File: src/rtl/pipelined_decode_ctrl.sv
// pipelined_decode_ctrl: RV32I(+M) decode stage driving the ID/EX control register, with
// load-use bubbles, mul/div occupancy, stall/flush handling and illegal-instruction flagging.
module pipelined_decode_ctrl #(
  parameter int ENABLE_M   = 1,
  parameter int MUL_CYCLES = 2,
  parameter int DIV_CYCLES = 32
) (
  input  logic        CLK,
  input  logic        RST_N,
  input  logic        InstrValid,
  input  logic [31:0] Instr,
  input  logic        Flush,
  input  logic        ExStall,
  output logic        IdStall,
  output logic        MdBusy,
  output logic        ExValid,
  output logic        ExRegWrite,
  output logic [1:0]  ExResultSrc,
  output logic        ExMemWrite,
  output logic [1:0]  ExMemSize,
  output logic        ExMemSign,
  output logic        ExJump,
  output logic        ExBranch,
  output logic [4:0]  ExALUControl,
  output logic        ExALUSrc,
  output logic [2:0]  ExImmSrc,
  output logic [4:0]  ExRd,
  output logic        ExMulDiv,
  output logic        IllegalInstr
);
  typedef struct packed {
    logic       reg_write;
    logic [1:0] result_src;
    logic       mem_write;
    logic [1:0] mem_size;
    logic       mem_sign;
    logic       jump;
    logic       branch;
    logic [4:0] alu_ctrl;
    logic       alu_src;
    logic [2:0] imm_src;
    logic [4:0] rd;
    logic       mul_div;
    logic       illegal;
  } ctrl_t;

  localparam int MAX_CYCLES = MUL_CYCLES > DIV_CYCLES ? MUL_CYCLES : DIV_CYCLES;
  localparam int CW = MAX_CYCLES > 1 ? $clog2(MAX_CYCLES) : 1;
  localparam logic [CW-1:0] MUL_LOAD = CW'(MUL_CYCLES - 1);
  localparam logic [CW-1:0] DIV_LOAD = CW'(DIV_CYCLES - 1);

  logic [6:0] op;
  logic [2:0] f3;
  logic [4:0] rs1, rs2;
  logic is_lui, is_auipc, is_jal, is_jalr, is_br, is_ld, is_st, is_opi, is_op, is_m_enc, is_md;
  logic legal, writes, rs1_used, rs2_used, load_use;
  ctrl_t dec, ex;
  logic ex_valid;
  logic [CW-1:0] cnt;

  assign op       = Instr[6:0];
  assign f3       = Instr[14:12];
  assign rs1      = Instr[19:15];
  assign rs2      = Instr[24:20];
  assign is_lui   = op == 7'b0110111;
  assign is_auipc = op == 7'b0010111;
  assign is_jal   = op == 7'b1101111;
  assign is_jalr  = op == 7'b1100111;
  assign is_br    = op == 7'b1100011;
  assign is_ld    = op == 7'b0000011;
  assign is_st    = op == 7'b0100011;
  assign is_opi   = op == 7'b0010011;
  assign is_op    = op == 7'b0110011;
  assign is_m_enc = is_op && Instr[31:25] == 7'b0000001;
  assign is_md    = is_m_enc && ENABLE_M != 0;
  assign legal    = (is_lui | is_auipc | is_jal | is_jalr | is_br | is_ld | is_st | is_opi | is_op)
                    & !(is_m_enc & !is_md);
  assign writes   = !(is_br | is_st);

  always_comb begin
    dec = '0;
    dec.illegal = !legal;
    if (legal) begin
      dec.reg_write  = writes;
      dec.result_src = is_ld ? 2'd1 : (is_auipc | is_jal | is_jalr) ? 2'd2 : 2'd0;
      dec.mem_write  = is_st;
      dec.mem_size   = Instr[13:12];
      dec.mem_sign   = Instr[14];
      dec.jump       = is_jal | is_jalr;
      dec.branch     = is_br;
      dec.alu_ctrl   = is_lui ? 5'b01001 : (is_ld | is_st) ? 5'b00000 : is_md ? {2'b10, f3}
                       : {is_br, is_opi ? (f3 == 3'b101 && Instr[30]) : Instr[30], f3};
      dec.alu_src    = is_lui | is_ld | is_opi | is_st;
      dec.imm_src    = (is_jalr | is_ld | is_opi) ? 3'd1 : is_st ? 3'd2 : is_br ? 3'd3
                       : (is_lui | is_auipc) ? 3'd4 : is_jal ? 3'd5 : 3'd0;
      dec.rd         = writes ? Instr[11:7] : 5'd0;
      dec.mul_div    = is_md;
    end
  end

  // A load in EX whose rd feeds the instruction in ID needs one bubble
  assign rs1_used = !(is_lui | is_auipc | is_jal);
  assign rs2_used = is_op | is_st | is_br;
  assign load_use = ex_valid && ex.result_src == 2'd1 && ex.rd != 5'd0 && InstrValid
                    && ((rs1_used && rs1 == ex.rd) || (rs2_used && rs2 == ex.rd));
  assign MdBusy   = cnt != '0;
  assign IdStall  = !Flush && (ExStall || MdBusy || load_use);

  always_ff @(posedge CLK or negedge RST_N) begin
    if (!RST_N) begin
      ex_valid <= 1'b0;
      ex       <= '0;
      cnt      <= '0;
    end else if (Flush) begin
      ex_valid <= 1'b0;
      ex       <= '0;
      cnt      <= '0;
    end else if (ExStall || MdBusy) begin
      cnt <= MdBusy ? cnt - CW'(1) : cnt;
    end else if (load_use) begin
      ex_valid <= 1'b0;
      ex       <= '0;
    end else begin
      ex_valid <= InstrValid;
      ex       <= InstrValid ? dec : '0;
      cnt      <= (InstrValid && dec.mul_div) ? (f3[2] ? DIV_LOAD : MUL_LOAD) : '0;
    end
  end

  assign ExValid      = ex_valid;
  assign ExRegWrite   = ex.reg_write;
  assign ExResultSrc  = ex.result_src;
  assign ExMemWrite   = ex.mem_write;
  assign ExMemSize    = ex.mem_size;
  assign ExMemSign    = ex.mem_sign;
  assign ExJump       = ex.jump;
  assign ExBranch     = ex.branch;
  assign ExALUControl = ex.alu_ctrl;
  assign ExALUSrc     = ex.alu_src;
  assign ExImmSrc     = ex.imm_src;
  assign ExRd         = ex.rd;
  assign ExMulDiv     = ex.mul_div;
  assign IllegalInstr = ex.illegal;
endmodule

File: config.mk
export PLATFORM = asap7
export DESIGN_NAME = pipelined_decode_ctrl
export DESIGN_NICKNAME = d
export VERILOG_FILES = /design/src/rtl/pipelined_decode_ctrl.sv
export SDC_FILE = /design/constraint.sdc
export NUM_CORES = 1
export LEC_CHECK = 0
export BUFFER_PORTS_ARGS = -buffer_cell BUFx2_ASAP7_75t_R
export CAP_MARGIN = 0
export CORE_MARGIN = 2
export CORE_UTILIZATION = 28
export CORNER = BC
export CTS_CLUSTER_DIAMETER = 15
export CTS_CLUSTER_SIZE = 12
export DETAILED_ROUTE_END_ITERATION = 16
export PLACE_DENSITY = 0.46
export SETUP_SLACK_MARGIN = 2.0
export SYNTH_ARGS = -nofsm -noshare
export SYNTH_HDL_FRONTEND = slang
export SYNTH_SLANG_ARGS = --single-unit
File: constraint.sdc
# times in ps, capacitances in fF
create_clock -name CLK -period 330 [get_ports CLK]
set_clock_uncertainty 5 [all_clocks]
set_input_delay 0 -clock CLK [delete_from_list [all_inputs] [get_ports CLK]]
set_output_delay 0 -clock CLK [all_outputs]
set_load 2 [all_outputs]
After elaboration in Yosys (flattened, before gate mapping)
Index checks and enable logic that the tools add are counted.
{ "op_classes": {"bitwise": 20, "n_mux": 26, "addsub": 1, "reduce_logical": 20, "eq_ne": 17} }
{ "ops": {"columns": ["op", "count"], "rows": [
  ["$mux W25", 4],
  ["$mux W5", 10],
  ["$mux W24", 1],
  ["$eq A7 B6 Y1 const B", 3],
  ["$eq A7 B7 Y1 const B", 3],
  ["$or A1 B1 Y1", 20],
  ["$mux W3", 5],
  ["$eq A7 B5 Y1 const B", 2],
  ["$eq A5 B5 Y1", 2],
  ["$logic_and A1 B1 Y1", 10],
  ["$reduce_bool A5 Y1", 2],
  ["$eq A7 B1 Y1 const B", 1],
  ["$eq A7 B2 Y1 const B", 1],
  ["$sub A5 B1 Y5 const B", 1],
  ["$logic_not A1 Y1", 4],
  ["$mux W1", 4],
  ["$mux W2", 2],
  ["$eq A3 B3 Y1 const B", 1],
  ["$logic_or A1 B1 Y1", 3],
  ["$ne A3 B2 Y1 const B", 1],
  ["$ne A3 B3 Y1 const B", 1],
  ["$eq A2 B1 Y1 const B", 1],
  ["$ne A2 B2 Y1 const B", 1],
  ["$reduce_and A2 Y1", 1]
]} }
{ "word_totals": {"word_cells": 99, "ff_bits": 31, "output_inout_bits": 28, "input_bits": 37} }

Logic depth before layout (Yosys ltp)
Gate-level depths: netlist of the first run.
{ "logic_depth": {"depth_word": 15, "ltp_mapped": 7, "mapped_depth_nobuf": 5} }

Worst setup path after synthesis of the first run
No wires, ideal clock.
{ "synth_timing": {"path_kind": "flip-flop to flip-flop", "from": "register ex, in the netlist ExRd[1]", "to": "register cnt[0]", "path_buffers": 1, "slack_ps": 113.8, "stages_incl_launch_ff": 7, "setup_time_ps": 5.9, "required_time_ps": 319.1, "period_less_slack_ps": 216.2, "arrival_time_ps": 205.2, "path_cell_list": "DFFASRHQNx1 -> AND5x1 -> OR5x1 -> OR5x2 -> AND2x4 -> BUFx12f -> OA211x2"} }
{ "synth_between": {"elab_chain_cells": 6, "elab_cells_between_ends": 11, "classes_between": "3 x eq/ne; 8 x reduce/logical"} }
{ "synth_lines": {"columns": ["element", "line", "source"], "rows": [
  ["from (decl)", "57", "ctrl_t dec, ex;"],
  ["from (signal assigned)", "125", "ex <= InstrValid ? dec : '0;"],
  ["$eq A5 B5 Y1 / $reduce_bool A5 Y1 (equally long branches)", "105, 104", null],
  ["$logic_and A1 B1 Y1 (on tied branches)", "105, 104", null],
  ["$logic_or A1 B1 Y1 / $logic_and A1 B1 Y1 (equally long branches)", "105, 104", null],
  ["$logic_and A1 B1 Y1 *", "105", "&& ((rs1_used && rs1 == ex.rd) || (rs2_used && rs2 == ex.rd));"],
  ["$ne A3 B2 Y1 (no line) *", null, null],
  ["$reduce_and A2 Y1 (no line) *", null, null],
  ["to (signal assigned)", "119", "cnt <= MdBusy ? cnt - CW'(1) : cnt;"],
  ["to (signal assigned)", "126", "cnt <= (InstrValid && dec.mul_div) ? (f3[2] ? DIV_LOAD : MUL_LOAD) : '0;"],
  ["to (decl)", "59", "logic [CW-1:0] cnt;"]
]} }
Mark *: on every way between the ends. The rest lies on a longest branch, timed or not.
A chain may end at the register's enable or synchronous reset.

Worst setup path after layout of the first run
{ "layout_timing": {"from": "register ex, in the netlist ExRd[1]", "to": "output IdStall"} }
{ "layout_between": {"elab_chain_cells": 6, "elab_cells_between_ends": 11, "classes_between": "2 x eq/ne; 9 x reduce/logical"} }
{ "layout_lines": {"columns": ["element", "line", "source"], "rows": [
  ["$eq A5 B5 Y1 / $reduce_bool A5 Y1 (equally long branches)", "105, 104", null],
  ["$logic_and A1 B1 Y1 (on tied branches)", "105, 104", null],
  ["$logic_or A1 B1 Y1 / $logic_and A1 B1 Y1 (equally long branches)", "105, 104", null],
  ["$logic_and A1 B1 Y1 *", "105", null],
  ["$logic_or A1 B1 Y1 *", "107", "assign IdStall = !Flush && (ExStall || MdBusy || load_use);"],
  ["$logic_and A1 B1 Y1 *", "107", null],
  ["to (decl)", "14", "output logic IdStall,"]
]} }
Marks and branches as above.

==> metrics.txt, run 1 <==
First-pass DRT Iterations 3; largest net degree at the start of global routing 32; worst min path class primary input to asynchronous set/reset pin; Hold Buf Count CTS 34; synth unique cells 33; Compound-Gate Fraction of Synth Area 0.198; clk root buf BUFx2; pwr dens 9870 nW/um2; leak pwr 19.9 nW; share of post-route cells with drive strength above 1 0.444; DIE HEIGHT 14.0 um; VDD IR max 2980 uV; DR iter-0 viols 106; first-pass GRT wire length 1260 um; FP Rows 36; # clock sinks 31; Final Max Tran Viols 0; TNS Setup 0 ps; Post-Syn Instances 202; Worst Slack Setup Final 67.7 ps; setup slack at placement 102 ps; remaining antenna violation count 0; Initial Util 0.291; violated checks negative hold slack; total of max-cap violations 0; Diodes inserted 0; status finished with violations; Yosys warnings 1; worst rel slew slack 0.650; residual DRC count 0; post-synthesis adder-cell area fraction 0; WS Path Type flip-flop to output port; nets 369; H-tree lvl count 2; vias in the first global route 2346; R2R Setup Slk 86 ps; clk buf depth 2; Overflow after GRT 0; Via Count 2451; Peak Freq 3810 MHz; synthesis-to-finish area growth 39.4%; vias per cell 6.05; Worst EP arrival 257 ps; main combinational cell family by area after synthesis simple AND/OR/NAND/NOR gates; GPL Wtd Cong 0.561; Die ar. 197 um2; sequential fraction of the synthesis area 0.418; CP Data Required Time 325 ps; Synth Cell Area 28.1 um2; Detailed Place HPWL 635 um; hold_ws -0.153 ps; Util after Layout 0.406; Core ar. 96.6 um2; Worst Path Max Fanout 13; final hold vios 1; Overall Global Routing Usage 0.0500; xor-xnor portion of the synthesized cell area 0.0571; clk slew on worst S/H paths 24 ps; crit share post-route 0.795; Worst setup SP type flip-flop; cts bufs inserted 5; #FFs+latches synth 31; Final setup viols 0; Worst-Margin Slew 112 ps; TritonCTS clock tree built; DRT Wirelength 804 um; Die Wd 14.0 um; Post-CTS Setup Bufs 0; Skew-Pair Late Insertion Delay 38 ps; I/O pin cnt 65; Port Buf Inserts 64; RSZ-0062 raised after global routing false; routed len/inst 1.99 um; Syn Area/Cell 0.139 um2; crit path time final 262 ps; simple-gate share of the synthesized area 0.240; PostCTS Resize Cnt 0; Critical Path End Type output port
[sequential cells by signal, summed over array words and instances, names as in the netlist]
name and cells:
ExJump 1, ExALUControl 5, ExRd 5, ExImmSrc 3, ExMemWrite 1, ExValid 1, IllegalInstr 1, ExMemSize 2
ExRegWrite 1, ExMulDiv 1, ExResultSrc 2, ExALUSrc 1, ExMemSign 1, ExBranch 1, cnt 5
[kinds of logic after synthesis]
kind of cell / count (synthesis)
flops: 31
simple gates: 66
buf+inv: 45
compound gates: 49
other cells: 1
xor+xnor: 10
[routing by layer]
metal	GRT usage	up-vias	wire, um	part of all wire
M7	0	-	0	0
M6	0	0	0	0
M5	0.0210	0	52	0.065
M4	0.0235	45	67	0.083
M3	0.0947	123	373	0.46
M2	0.106	1329	311	0.39
M1	-	954	-	-
[cell usage in the layout, fill, tap and decap left out, types with 10 or more instances in the layout]
cell and n:
AO22x1 13, DFFASRHQNx1 31, TIEHIx1 31, INVx1 38, XNOR2x2 10, AND5x1 13, BUFx2 104, AND2x2 11
AO21x1 14
[where the power goes]
part | switching [mW] | total (mW) | internal (mW)
clock | 0.0523 | 0.108 | 0.0559
sequential | 0.0137 | 0.115 | 0.101
combinational | 0.0793 | 0.164 | 0.0844
[cell usage after synthesis]
library cell,n,area [um2]
OA21x2,9,0.919
AND4x2,2,0.233
OR5x2,1,0.131
OR5x1,3,0.350
AO22x1,13,1.71
DFFASRHQNx1,31,11.8
NOR3x1,1,0.160
AND2x2,11,0.962
NAND3x1,1,0.160
AO21x1,14,1.22
NAND2x1,3,0.262
AND3x1,7,0.612
AO31x2,1,0.233
TIEHIx1,1,0.0437
INVx1,38,1.66
BUFx3,2,0.175
OAI21x1,1,0.117
BUFx12f,1,0.262
NOR2x1,7,0.612
XNOR2x2,10,1.60
OR3x1,2,0.175
OR2x2,1,0.0875
AO221x1,1,0.146
OA211x2,1,0.117
AND2x4,1,0.146
AND5x1,13,1.52
AOI21x1,4,0.467
AND4x1,9,0.919
AO32x1,3,0.350
OR4x2,1,0.117
AO22x2,2,0.292
OR4x1,3,0.306
BUFx2,4,0.292
[worst max-delay path, cell delays in order, from the launching register on]
cell and delay, ps:
DFFASRHQNx1 57, AND5x1 27, OR5x1 36, OR5x2 45, AND2x4 24, AOI21x1 9, BUFx2 17
[area by class of cell]
cell class | instances | area, um2
Fill cell | 556 | 57.4
Clock buffer | 7 | 0.773
Timing Repair Buffer | 100 | 7.54
Clock inverter | 1 | 0.0729
Inverter | 38 | 1.66
Sequential cell | 31 | 11.8
Tie cell | 31 | 1.36
Multi-Input combinational cell | 125 | 13.9
Tap cell | 72 | 2.10
[through the flow]
| step | cell area, um2 | power (mW) | instances |
|---|---|---|---|
| after global placement | 35.5 | 0.266 | 361 |
| after floorplan | 29.4 | 0.233 | 232 |
| after CTS | 38.8 | 0.382 | 403 |
| after detailed placement | 35.5 | 0.266 | 361 |
| after global routing | 39.2 | 0.403 | 405 |
| final | 39.2 | 0.387 | 405 |
[worst paths after layout]
check | depth (start not counted) | end | from
min | 4 | ExMemSign | RST_N
max reg2reg | 6 | ExRd[2] | ExRd[4]
max | 6 | IdStall | ExRd[1]
min in group CLK | 5 | ExRd[3] | Instr[10]
max in group asynchronous | 4 | ExRd[2] | RST_N
min reg2reg | 2 | ExMemWrite | ExMemWrite
(Power assumes the default switching activity.)
==> inputs of run 2 (changes only) <==
clock period = 260 ps   (was 330 ps; I/O delays follow)
==> run 2 against run 1 <==
Effect of this change: the run now ends clean; clock-buffer cell count is the same; sequential share of layout area shrank 0.44 points; hold slack improved by 2.5 ps; final cell count grew 2.2%; non-clock buffer count grew 10; core utilization is 0.60 points higher.
==> metrics.txt, run 2 (synthesis results as in run 1) <==
remaining antenna violation count 0 (unchanged); sequential power share 0.305 (+0.008); Skew-Pair Late Insertion Delay 37 ps (about the same); clock network power share 0.272 (-0.008); Fillers 534 (-4.0%); Peak Freq 4060 MHz; Critical Path End Type output port; worst-case reg-to-reg path depth 7 (+1); largest net degree at the start of global routing 32 (unchanged); WS Path Type flip-flop to output port; nets 379 (+2.7%); commonest non-fill, non-tap cell in the layout BUFx2; commonest non-fill, non-tap cells in the layout 103 x BUFx2, 38 x INVx1, 31 x DFFASRHQNx1, 31 x TIEHIx1, 14 x AO21x1; Final setup viols 0 (unchanged); worst min path class primary input to flip-flop; Core ar. 96.6 um2 (unchanged); internal power 0.300 mW (+24%); placed insts 364 (+0.83%); Via Count 2482 (+1.3%); Worst Hold Path EP ExRd[4]; residual DRC count 0 (unchanged); clk buf depth 2 (unchanged); H-tree lvl count 2 (unchanged); vias in the first global route 2282 (-2.7%); routed len/inst 1.97 um (-0.96%); # clock sinks 31 (unchanged); Die Wd 14.0 um (unchanged); Die ar. 197 um2 (unchanged); Multi-input gate area 13.9 um2 (unchanged); first-pass GRT wire length 1250 um (-0.24%); VDD IR max 3360 uV (+13%); Worst setup SP type flip-flop; Worst Path Max Fanout 10 (-3); TritonCTS clock tree built; worst r2r src ExRd[4]; Initial Util 0.291 (unchanged); Sw Share 0.376 (about the same); setup slack at placement 38.0 ps (-64.3 ps); crit share post-route 0.948; First-pass DRT Iterations 3 (unchanged); Crit. Startpoint ExRd[4]; DIE HEIGHT 14.0 um (unchanged); FF/Latch Area 11.8 um2 (unchanged); DR iter-0 viols 100 (-5.7%); RR Endpoint ExRd[3]; I/O pin cnt 65 (unchanged); Final Max Tran Viols 0 (unchanged); Diodes inserted 0 (unchanged); Worst-Margin Slew 104 ps (-8.12 ps); combinational share of power 0.424 (about the same); clk root buf BUFx2; total of max-cap violations 0 (unchanged); share of post-route cells with drive strength above 1 0.459 (+0.0146); worst rel slew slack 0.675 (+0.0254); pwr dens 12100 nW/um2 (+23%); clk slew on worst S/H paths 22 ps (-2 ps); GPL Wtd Cong 0.581 (+3.6%); Detailed Place HPWL 655 um (+3.2%); cts bufs inserted 5 (unchanged); leak pwr 21.1 nW (+6.2%); R2R Setup Slk 17 ps (-69 ps); crit path time final 246 ps; hold wc startpoint Instr[11]; post-route insts no fill 414 (+2.2%); synthesis-to-finish area growth 41.4%; Util after Layout 0.412 (+0.00604); Port Buf Inserts 64 (unchanged); DRT Wirelength 814 um (+1.2%); switching pwr 0.181 mW (+24%); hold_ws 2.30 ps (+2.45 ps); status finished clean; CP Data Required Time 255 ps (-70 ps); Overall Global Routing Usage 0.0504 (+0.000463); TNS Setup 0 ps (unchanged); Worst EP arrival 241 ps (-16 ps); Overflow after GRT 0 (unchanged); PostCTS Resize Cnt 0 (unchanged); vias per cell 6.00 (-0.94%); FP Rows 36 (unchanged); RSZ-0062 raised after global routing false; Worst Slack Setup Final 13.6 ps (-54.0 ps); final hold vios 0 (-1); Hold Path Stages 5
## run 2: cell types whose count changed in the layout (fill, tap and decap cells not counted), sizes merged
cell | previous run | this run
BUF | 107 | 117
INV | 39 | 38
## run 2: final cells by class
type,count,area share
clock buffers,7,0.0194
inverters,38,0.0418
multi-input cells,125,0.350
flip-flops and latches,31,0.296
well taps,72,0.0528
tie cells,31,0.0341
repair buffers,110,0.206
## run 2: worst max path at each step
| stage | end | slack (ps) | cells after the start |
|---|---|---|---|
| 5_1_grt | IdStall | 3 | 6 |
| 3_5_place_dp | ExRd[4] | 38 | 5 |
| 2_1_floorplan | cnt[0] | 44 | 6 |
| 3_3_place_gp | ExRd[1] | 40 | 5 |
| 6_report | IdStall | 14 | 6 |
| 4_1_cts | IdStall | 3 | 6 |
## run 2: layer usage
| layer | GRT usage | vias to the layer above | wire [um] |
|---|---|---|---|
| M1 | - | 973 | - |
| M2 | 0.108 | 1341 | 323 |
| M3 | 0.0944 | 123 | 373 |
| M4 | 0.0256 | 45 | 68 |
| M5 | 0.0194 | 0 | 49 |
| M6 | 0 | 0 | 0 |
| M7 | 0 | - | 0 |
## run 2: repair_timing
action,CTS,global route
hold buffers,33,1
setup endpoints to repair,0,1
endpoints found under the hold margin,51,1
setup buffers,0,9
## run 2: stage by stage
stage | area (um2) | total power [mW]
2_1_floorplan | 29.4 | 0.296
3_3_place_gp | 35.7 | 0.346
6_report | 39.8 | 0.481
5_1_grt | 39.8 | 0.501
3_5_place_dp | 35.7 | 0.346
4_1_cts | 38.9 | 0.486
## run 2: power groups by stage
stage / logic [mW] / clock network (mW) / registers, mW
2_1_floorplan: 0.149 / 0 / 0.147
3_5_place_dp: 0.196 / 0 / 0.150
5_1_grt: 0.214 / 0.139 / 0.148
4_1_cts: 0.205 / 0.134 / 0.147
6_report: 0.204 / 0.131 / 0.147
3_3_place_gp: 0.196 / 0 / 0.150
## run 2: worst max-delay path, cell delays in order, from the launching register on
cell and delay (ps):
DFFASRHQNx1 54, AND5x1 25, OR5x1 35, OR5x2 40, AND2x4 22, AOI21x1 9, BUFx2 17
==> inputs of run 3 (changes only) <==
BUFFER_PORTS_ARGS = unset   (was -buffer_cell BUFx2_ASAP7_75t_R)
DONT_BUFFER_PORTS = 1   (was unset)
PLACE_DENSITY = 0.41   (was 0.46)
==> run 3 against run 2 <==
Effect of this change: hold slack got worse by 0.72 ps; maximum frequency increased by 1.1%; sequential cell count unchanged; non-clock buffer count decreased by 35; die area unchanged; final area decreased by 6.6%; critical path depth decreased by 1; critical path type unchanged; critical endpoint unchanged.
==> metrics.txt, run 3 (synthesis results as in run 1) <==
remaining antenna violation count 0 (unchanged); total of max-cap violations 0 (unchanged); Die ar. 197 um2 (unchanged); routed wl M3 405 um (+8.6%); top sig layer M5; worst r2r src ExRd[4]; R2R Setup Slk 25 ps (+8 ps); Core ar. 96.6 um2 (unchanged); Fillers 538 (+0.75%); I/O pin cnt 65 (unchanged); PostCTS Resize Cnt 0 (unchanged); TritonCTS clock tree built; FP Rows 36 (unchanged); CP max stage delay 54 ps (about the same); Port Buf Inserts 0 (-100%); Worst-Margin Slew 104 ps (+0.414 ps); hold wc startpoint Instr[4]; # clock sinks 31 (unchanged); first-pass GRT wire length 1280 um (+2.3%); Overall Global Routing Usage 0.0535 (+0.00302); WS Path Type flip-flop to output port; final hold vios 0 (unchanged); vias in the first global route 2268 (-0.61%); H-tree lvl count 2 (unchanged); commonest non-fill, non-tap cells in the layout 76 x BUFx2, 38 x INVx1, 31 x DFFASRHQNx1, 31 x TIEHIx1, 14 x AO21x1; largest net degree at the start of global routing 32 (unchanged); clk slew on worst S/H paths 24 ps (+2 ps); crit path cell chain AND5x1 -> OR5x1 -> OR5x2 -> AND2x4 -> AOI21x1; share of post-route cells with drive strength above 1 0.399 (-0.0597); Die Wd 14.0 um (unchanged); Hold Path Stages 4 (-1); Overflow after GRT 0 (unchanged); Initial Util 0.291 (unchanged); Worst EP arrival 239 ps (-3 ps); RSZ-0062 raised after global routing false; commonest non-fill, non-tap cell in the layout BUFx2; worst-case reg-to-reg path depth 6 (-1); crit share post-route 0.937 (-0.0106); slowest stage cell, crit path DFFASRHQNx1; Detailed Place HPWL 643 um (-1.8%); DRT Wirelength 884 um (+8.6%); worst min path class primary input to flip-flop; residual DRC count 0 (unchanged); vias per cell 6.27 (+4.5%); CP Data Required Time 255 ps (about the same); crit path time final 244 ps (-2.76 ps); Final Max Tran Viols 0 (unchanged); clk root buf BUFx2; M2 WL 334 um (+3.4%); hold_ws 1.59 ps (-0.715 ps); DIE HEIGHT 14.0 um (unchanged); M4 WL 99 um (+46%); synthesis-to-finish area growth 32.1%; Critical Path End Type output port; Crit path max-delay family simple AND/OR/NAND/NOR gates; RR Endpoint ExRd[2]; GPL Wtd Cong 0.549 (-5.5%); TNS Setup 0 ps (unchanged); pwr dens 12400 nW/um2 (+2.5%); clk buf depth 2 (unchanged); DR iter-0 viols 50 (-50%); Skew-Pair Late Insertion Delay 38 ps (about the same); First-pass DRT Iterations 2 (-1); VDD IR max 3370 uV (+0.24%); Worst setup SP type flip-flop; worst rel slew slack 0.674 (-0.00129); Via Count 2381 (-4.1%); status finished clean; leak pwr 18.6 nW (-12%); Diodes inserted 0 (unchanged); routed len/inst 2.33 um (+18%); CP Buf/Inv Count 0 (-1); Peak Freq 4100 MHz (+1.1%); cts bufs inserted 5 (unchanged); nets 344 (-9.2%); Final setup viols 0 (unchanged); Worst Hold Path EP cnt[1]; Worst Path Max Fanout 13 (+3)
## run 3: how the worst max path moves through the flow
stage / slack (ps) / depth (start not counted) / start / end
after detailed placement: 38 / 5 / ExRd[1] / ExRd[2]
after global routing: 6 / 5 / ExRd[4] / IdStall
after CTS: 11 / 5 / ExRd[1] / IdStall
after global placement: 42 / 5 / ExRd[1] / ExRd[1]
final: 16 / 5 / ExRd[4] / IdStall
after floorplan: 44 / 6 / ExRd[1] / cnt[0]
## run 3: worst register-to-register path: stages, from the launching register on
cell and delay [ps]:
DFFASRHQNx1 54, AND5x1 26, OR5x1 35, OR5x2 44, AND5x1 30, AO22x1 26, BUFx2 14
## run 3: final cells by class
class	instances	area, um2	share of cell area
clock buffers	8	0.787	0.0212
flip-flops and latches	31	11.8	0.317
repair buffers	75	5.54	0.149
inverters	38	1.66	0.0448
tie cells	31	1.36	0.0365
well taps	72	2.10	0.0566
multi-input cells	125	13.9	0.375
## run 3: layer usage
metal	track usage	vias up
M1	-	904
M2	0.112	1285
M3	0.104	142
M4	0.0288	50
M5	0.0173	0
M6	0	0
M7	0	-
## run 3: repair_timing
item	CTS	global route
setup endpoints to repair	0	1
endpoints found under the hold margin	62	1
setup buffers	0	2
hold buffers	69	1
## run 3: stage by stage
| stage | total power, mW | area (um2) | utilization | setup WS (ps) | cells |
|---|---|---|---|---|---|
| 3_3_place_gp | 0.314 | 31.1 | 0.322 | 41.6 | 300 |
| 3_5_place_dp | 0.314 | 31.1 | 0.322 | 38.2 | 300 |
| 6_report | 0.460 | 37.1 | 0.384 | 16.4 | 380 |
| 5_1_grt | 0.479 | 37.1 | 0.384 | 5.95 | 380 |
| 4_1_cts | 0.464 | 36.9 | 0.382 | 10.8 | 377 |
| 2_1_floorplan | 0.296 | 29.4 | - | 43.8 | 232 |
## run 3: report_power, final
| group | leakage, nW | switching, mW | internal (mW) | total, mW |
|---|---|---|---|---|
| logic | 15.0 | 0.0958 | 0.0907 | 0.187 |
| clock network | 0.565 | 0.0624 | 0.0651 | 0.127 |
| registers | 3.12 | 0.0179 | 0.128 | 0.146 |
